`src/rtl/dac7821_write_seq.sv`:
```
// DAC7821 write sequencer: queues decoded CPU writes and replays each one as a timed
// parallel write cycle (data setup, chip-select pulse, hold) on a shared bus.
module dac7821_write_seq #(
  parameter int unsigned SETUP_CYC  = 2,
  parameter int unsigned CS_LOW_CYC = 3,
  parameter int unsigned HOLD_CYC   = 2,
  parameter int unsigned FIFO_DEPTH = 4
) (
  input  logic                          Clock,
  input  logic                          Reset,
  input  logic [11:0]                   DEC_SEL,
  input  logic [11:0]                   WR_DATA,
  input  logic                          CLR_FLAGS,
  output logic [11:0]                   DAC_DB,
  output logic [11:0]                   DAC_NCS,
  output logic                          DAC_RNW,
  output logic                          BUSY,
  output logic [$clog2(FIFO_DEPTH):0]   FIFO_LEVEL,
  output logic                          OVF_FLAG,
  output logic                          MULTI_FLAG
);

  localparam int unsigned PTR_W = $clog2(FIFO_DEPTH);
  localparam int unsigned LVL_W = PTR_W + 1;

  localparam logic [1:0] IDLE   = 2'd0;
  localparam logic [1:0] SETUP  = 2'd1;
  localparam logic [1:0] STROBE = 2'd2;
  localparam logic [1:0] HOLD   = 2'd3;

  localparam logic [3:0] SETUP_LD = 4'(SETUP_CYC - 1);
  localparam logic [3:0] CS_LD    = 4'(CS_LOW_CYC - 1);
  localparam logic [3:0] HOLD_LD  = 4'(HOLD_CYC - 1);

  logic [11:0]      sel_d_q;
  logic [1:0]       state_q, state_d;
  logic [3:0]       cnt_q, cnt_d;
  logic [15:0]      mem [FIFO_DEPTH];
  logic [PTR_W-1:0] wr_ptr_q, rd_ptr_q;
  logic [LVL_W-1:0] level_q, level_d;
  logic [11:0]      db_q, db_d;
  logic [3:0]       idx_q, idx_d;
  logic [11:0]      ncs_q, ncs_d;
  logic             rnw_q, rnw_d;
  logic             busy_q, busy_d;
  logic             ovf_q, multi_q;

  logic        req, multi, push, pop, empty, full, ovf_set, multi_set;
  logic [3:0]  sel_idx;
  logic [15:0] head;

  assign req       = (|DEC_SEL) & ~(|sel_d_q);
  assign multi     = |(DEC_SEL & (DEC_SEL - 12'd1));
  assign empty     = (level_q == '0);
  assign full      = (level_q == LVL_W'(FIFO_DEPTH));
  assign head      = mem[rd_ptr_q];
  // A full queue still accepts a push when the engine pops in the same cycle.
  assign push      = req & (~full | pop);
  assign ovf_set   = req & full & ~pop;
  assign multi_set = req & multi;

  // Lowest set select bit wins.
  always_comb begin
    sel_idx = '0;
    for (int i = 11; i >= 0; i--) begin
      if (DEC_SEL[i]) sel_idx = 4'(i);
    end
  end

  always_comb begin
    state_d = state_q;
    cnt_d   = cnt_q;
    pop     = 1'b0;
    db_d    = db_q;
    idx_d   = idx_q;
    ncs_d   = ncs_q;
    rnw_d   = rnw_q;
    case (state_q)
      IDLE: begin
        if (!empty) begin
          pop     = 1'b1;
          db_d    = head[11:0];
          idx_d   = head[15:12];
          rnw_d   = 1'b0;
          state_d = SETUP;
          cnt_d   = SETUP_LD;
        end
      end
      SETUP: begin
        if (cnt_q == '0) begin
          state_d = STROBE;
          cnt_d   = CS_LD;
          ncs_d   = ~(12'd1 << idx_q);
        end else begin
          cnt_d = cnt_q - 4'd1;
        end
      end
      STROBE: begin
        if (cnt_q == '0) begin
          state_d = HOLD;
          cnt_d   = HOLD_LD;
          ncs_d   = 12'hFFF;
        end else begin
          cnt_d = cnt_q - 4'd1;
        end
      end
      HOLD: begin
        if (cnt_q != '0) begin
          cnt_d = cnt_q - 4'd1;
        end else if (!empty) begin
          pop     = 1'b1;
          db_d    = head[11:0];
          idx_d   = head[15:12];
          state_d = SETUP;
          cnt_d   = SETUP_LD;
        end else begin
          state_d = IDLE;
          rnw_d   = 1'b1;
        end
      end
      default: state_d = IDLE;
    endcase
  end

  always_comb begin
    level_d = level_q;
    if (push && !pop)      level_d = level_q + LVL_W'(1);
    else if (!push && pop) level_d = level_q - LVL_W'(1);
    busy_d = (state_d != IDLE) | (level_d != '0);
  end

  always_ff @(posedge Clock) begin
    if (push) mem[wr_ptr_q] <= {sel_idx, WR_DATA};
  end

  always_ff @(posedge Clock) begin
    if (!Reset) begin
      sel_d_q  <= '0;
      state_q  <= IDLE;
      cnt_q    <= '0;
      wr_ptr_q <= '0;
      rd_ptr_q <= '0;
      level_q  <= '0;
      db_q     <= '0;
      idx_q    <= '0;
      ncs_q    <= 12'hFFF;
      rnw_q    <= 1'b1;
      busy_q   <= 1'b0;
      ovf_q    <= 1'b0;
      multi_q  <= 1'b0;
    end else begin
      sel_d_q  <= DEC_SEL;
      state_q  <= state_d;
      cnt_q    <= cnt_d;
      level_q  <= level_d;
      db_q     <= db_d;
      idx_q    <= idx_d;
      ncs_q    <= ncs_d;
      rnw_q    <= rnw_d;
      busy_q   <= busy_d;
      if (push) wr_ptr_q <= wr_ptr_q + PTR_W'(1);
      if (pop)  rd_ptr_q <= rd_ptr_q + PTR_W'(1);
      // Set beats a simultaneous clear.
      ovf_q    <= ovf_set | (ovf_q & ~CLR_FLAGS);
      multi_q  <= multi_set | (multi_q & ~CLR_FLAGS);
    end
  end

  assign DAC_DB     = db_q;
  assign DAC_NCS    = ncs_q;
  assign DAC_RNW    = rnw_q;
  assign BUSY       = busy_q;
  assign FIFO_LEVEL = level_q;
  assign OVF_FLAG   = ovf_q;
  assign MULTI_FLAG = multi_q;

endmodule

```
`config.mk`:
```
export PLATFORM = asap7
export DESIGN_NAME = dac7821_write_seq
export DESIGN_NICKNAME = d
export VERILOG_FILES = /design/src/rtl/dac7821_write_seq.sv
export SDC_FILE = /design/constraint.sdc
export NUM_CORES = 1
export LEC_CHECK = 0
export BUFFER_PORTS_ARGS = -buffer_cell BUFx2_ASAP7_75t_R
export CELL_PAD_IN_SITES_DETAIL_PLACEMENT = 1
export CELL_PAD_IN_SITES_GLOBAL_PLACEMENT = 1
export CORE_ASPECT_RATIO = 1.1
export CORE_UTILIZATION = 35
export CORNER = BC
export CTS_BUF_LIST = BUFx16f_ASAP7_75t_R
export CTS_CLUSTER_SIZE = 30
export DETAILED_ROUTE_END_ITERATION = 16
export GPL_TIMING_DRIVEN = 0
export PLACE_DENSITY_LB_ADDON = 0.1
export SLEW_MARGIN = 10
export SYNTH_ARGS = -nofsm -noshare
export SYNTH_HDL_FRONTEND = slang
export SYNTH_SLANG_ARGS = --single-unit
```
`constraint.sdc`:
```
# times in ps, capacitances in fF
create_clock -name Clock -period 270 [get_ports Clock]
set_input_delay 27 -clock Clock [delete_from_list [all_inputs] [get_ports Clock]]
set_output_delay 27 -clock Clock [all_outputs]
set_load 1 [all_outputs]
```
==> impl_metrics.env <==
export IMPL_status="complete, no violations"
export IMPL_grt_total_usage=0.0763
export IMPL_drtAntennaViolNets=0
export IMPL_fp_dieW_um=16.7
export IMPL_synth_fp_nets=681
export IMPL_slew_headroom=0.830
export IMPL_area_growth_pct=20.6
export IMPL_cts_max_path_buffers=2
export IMPL_yosysUniqueCellTypes=32
export IMPL_drc=0
export IMPL_final_area_um2=100
export IMPL_wl_per_cell_um=2.10
export IMPL_power_density_nw_per_um2=31600
export IMPL_yosysSeqAreaShare=0.433
export IMPL_tightest_slew_ps=54.3
export IMPL_cp_required_ps=306
export IMPL_gp_congestion=0.536
export IMPL_vias=5790
export IMPL_grt_pass1_vias=5775
export IMPL_cp_num_buf_inv=3
export IMPL_cts_clk_slew_worst_paths_ps=9
export IMPL_placed_cell_area_um2=90.5
export IMPL_cp_common_cell="BUFx6f"
export IMPL_ctsHoldBuffers=22
export IMPL_viasPerCell=6.56
export IMPL_start_util=0.356
export IMPL_wl_m4_um=70
export IMPL_slowest_stage="OR4x2"
export IMPL_min_path_type="input port to flop"
export IMPL_synth_cells=654
export IMPL_power_switching_uw=938
export IMPL_grt_max_degree=17
export IMPL_max_freq_mhz=4110
export IMPL_ys_flop_type="DFFHQNx1"
export IMPL_start_kind="flop"
export IMPL_fin_util=0.429
export IMPL_root_buffer="BUFx16f"
export IMPL_rows=59
export IMPL_hpwl_um=1360
export IMPL_timing_final_crit_share=0.900
export IMPL_netSwitchingFraction=0.297
export IMPL_grt_overflow_total=0
export IMPL_crit_family="simple AND/OR/NAND/NOR gates"
export IMPL_m3_length_um=941
export IMPL_p_clk_frac=0.356
export IMPL_port_buffers=57
export IMPL_cts_htree_levels=4
export IMPL_comb_power_share=0.329
export IMPL_wl_um=1860
export IMPL_wirelength_m2_um=798
export IMPL_synth_area_per_cell_um2=0.127
export IMPL_worstPathMaxFanout=10
export IMPL_core_um2=233
export IMPL_endpoint_kind="flop"
export IMPL_setup_viol=0
export IMPL_cts_setup_buffers=0
export IMPL_die_y_um=18.1
export IMPL_skew_ps=5.47
export IMPL_crit_arrival_ps=279
export IMPL_clkLatencyLatePin_ps=49
export IMPL_diodes=0
export IMPL_final_cell_mix="DFFHQNx1 (123), BUFx2 (105), NAND2x1 (98)"
export IMPL_cts_tree="built"
export IMPL_cts_buffers=17
export IMPL_vdd_ir_drop_max_mv=9.28
export IMPL_async_flop_share=0
export IMPL_worstPathCellList="BUFx6f, AND4x1, BUFx6f, AO21x2, NOR2x2, OR4x2, BUFx6f, NAND2x1, OA21x2"
export IMPL_yosys_warnings=1
export IMPL_finalSetupTns_ps=0
export IMPL_numClockSinks=123
export IMPL_p_leak_uw=0.0690
export IMPL_seq_power_share=0.315
export IMPL_drive_gt1_frac=0.401
export IMPL_hold_viol=0
export IMPL_synth_seq_cells=123
export IMPL_grt_first_pass_wirelength_um=2890
export IMPL_max_cap_violations=0
export IMPL_cpPeakStageDelay_ps=43
export IMPL_dieArea_um2=302
export IMPL_syn_area_um2=82.9
export IMPL_rsz0062_at_grt="false"
export IMPL_cts_resized_gates=0
export IMPL_period_needed_ps=243
export IMPL_finalNetCount=779
export IMPL_path_class="flop to flop"
export IMPL_p_int_uw=2220
export IMPL_drtIter0Drc=66
export IMPL_pin_count=58
export IMPL_slew_violations=0
export IMPL_first_pass_iters=3
export IMPL_final_common_cell="DFFHQNx1"
## layer usage
metal	part of all wire	up-vias	GRT usage
M1	-	2370	-
M2	0.43	3207	0.168
M3	0.51	166	0.161
M4	0.038	47	0.0196
M5	0.025	0	0.0209
M6	0	0	0
M7	0	-	0
## kinds of logic after synthesis
kind of cell	count (synthesis)	synth area share
fa+ha+maj	1	0.00158
flops	123	0.433
compound gates	188	0.235
simple gates	205	0.223
xor+xnor	7	0.0135
buf+inv	130	0.0944
## flip-flops by register name, summed over array words and instances (netlist names), named ones only
signal,flops
FIFO_LEVEL,3
wr_ptr_q,2
OVF_FLAG,1
idx_q,4
state_q,2
MULTI_FLAG,1
cnt_q,4
DAC_NCS,12
DAC_RNW,1
mem,64
sel_d_q,12
rd_ptr_q,2
BUSY,1
DAC_DB,12
## path summary, 6_finish.rpt
path | start | to | slack [ps] | cells past startpoint
worst max-delay path | cnt_q[0] | mem[1][10] | 27 | 9
worst min-delay path | DEC_SEL[9] | sel_d_q[9] | 2 | 2
worst max register to register | cnt_q[0] | mem[1][10] | 27 | 9
worst min register to register | cnt_q[3] | cnt_q[3] | 45 | 2
## Yosys cell counts (all sizes together) (3+ instances only)
master,n,area (um2)
AND3,10,0.875
NAND2,98,8.57
OAI21,3,0.350
INV,89,3.89
NOR2,28,2.51
AND4,13,1.33
AO21,56,4.91
XNOR2,5,0.802
OA211,39,4.55
BUF,41,3.94
AOI21,6,0.700
DFFHQN,123,35.9
OR3,5,0.437
OA21,64,6.53
AND2,29,2.54
OR2,10,0.875
OR4,10,1.06
AO32,16,1.87
## area by class of cell
class                      count  area (um2)
sequential                   123        35.9
multi-input combinational    401        39.2
clock buffer                  22        7.06
tap                          118        3.44
inverter                      89        3.89
clock inverter                10       0.816
buffer                        41        3.94
fill                        1453         133
timing repair buffer          79        5.76
## per-stage QoR
stage               std cells  total power, uW  hold slack, ps  worst slack [ps]
floorplan                 654             1860            30.0              45.2
global placement          829             2040            43.5              28.8
detailed placement        829             2050            44.9              28.5
CTS                       883             3180           0.101              29.9
global route              883             3250            1.05              20.2
finish                    883             3160            2.03              27.0
## power by group through the flow
stage               clock network, uW  logic [uW]  registers (uW)
detailed placement                  0        1040            1010
global placement                    0        1030            1010
finish                           1130        1040             994
global route                     1160        1090            1000
CTS                              1140        1050             995
floorplan                           0         856            1000
Note: power is estimated with default switching activity, not from simulation.
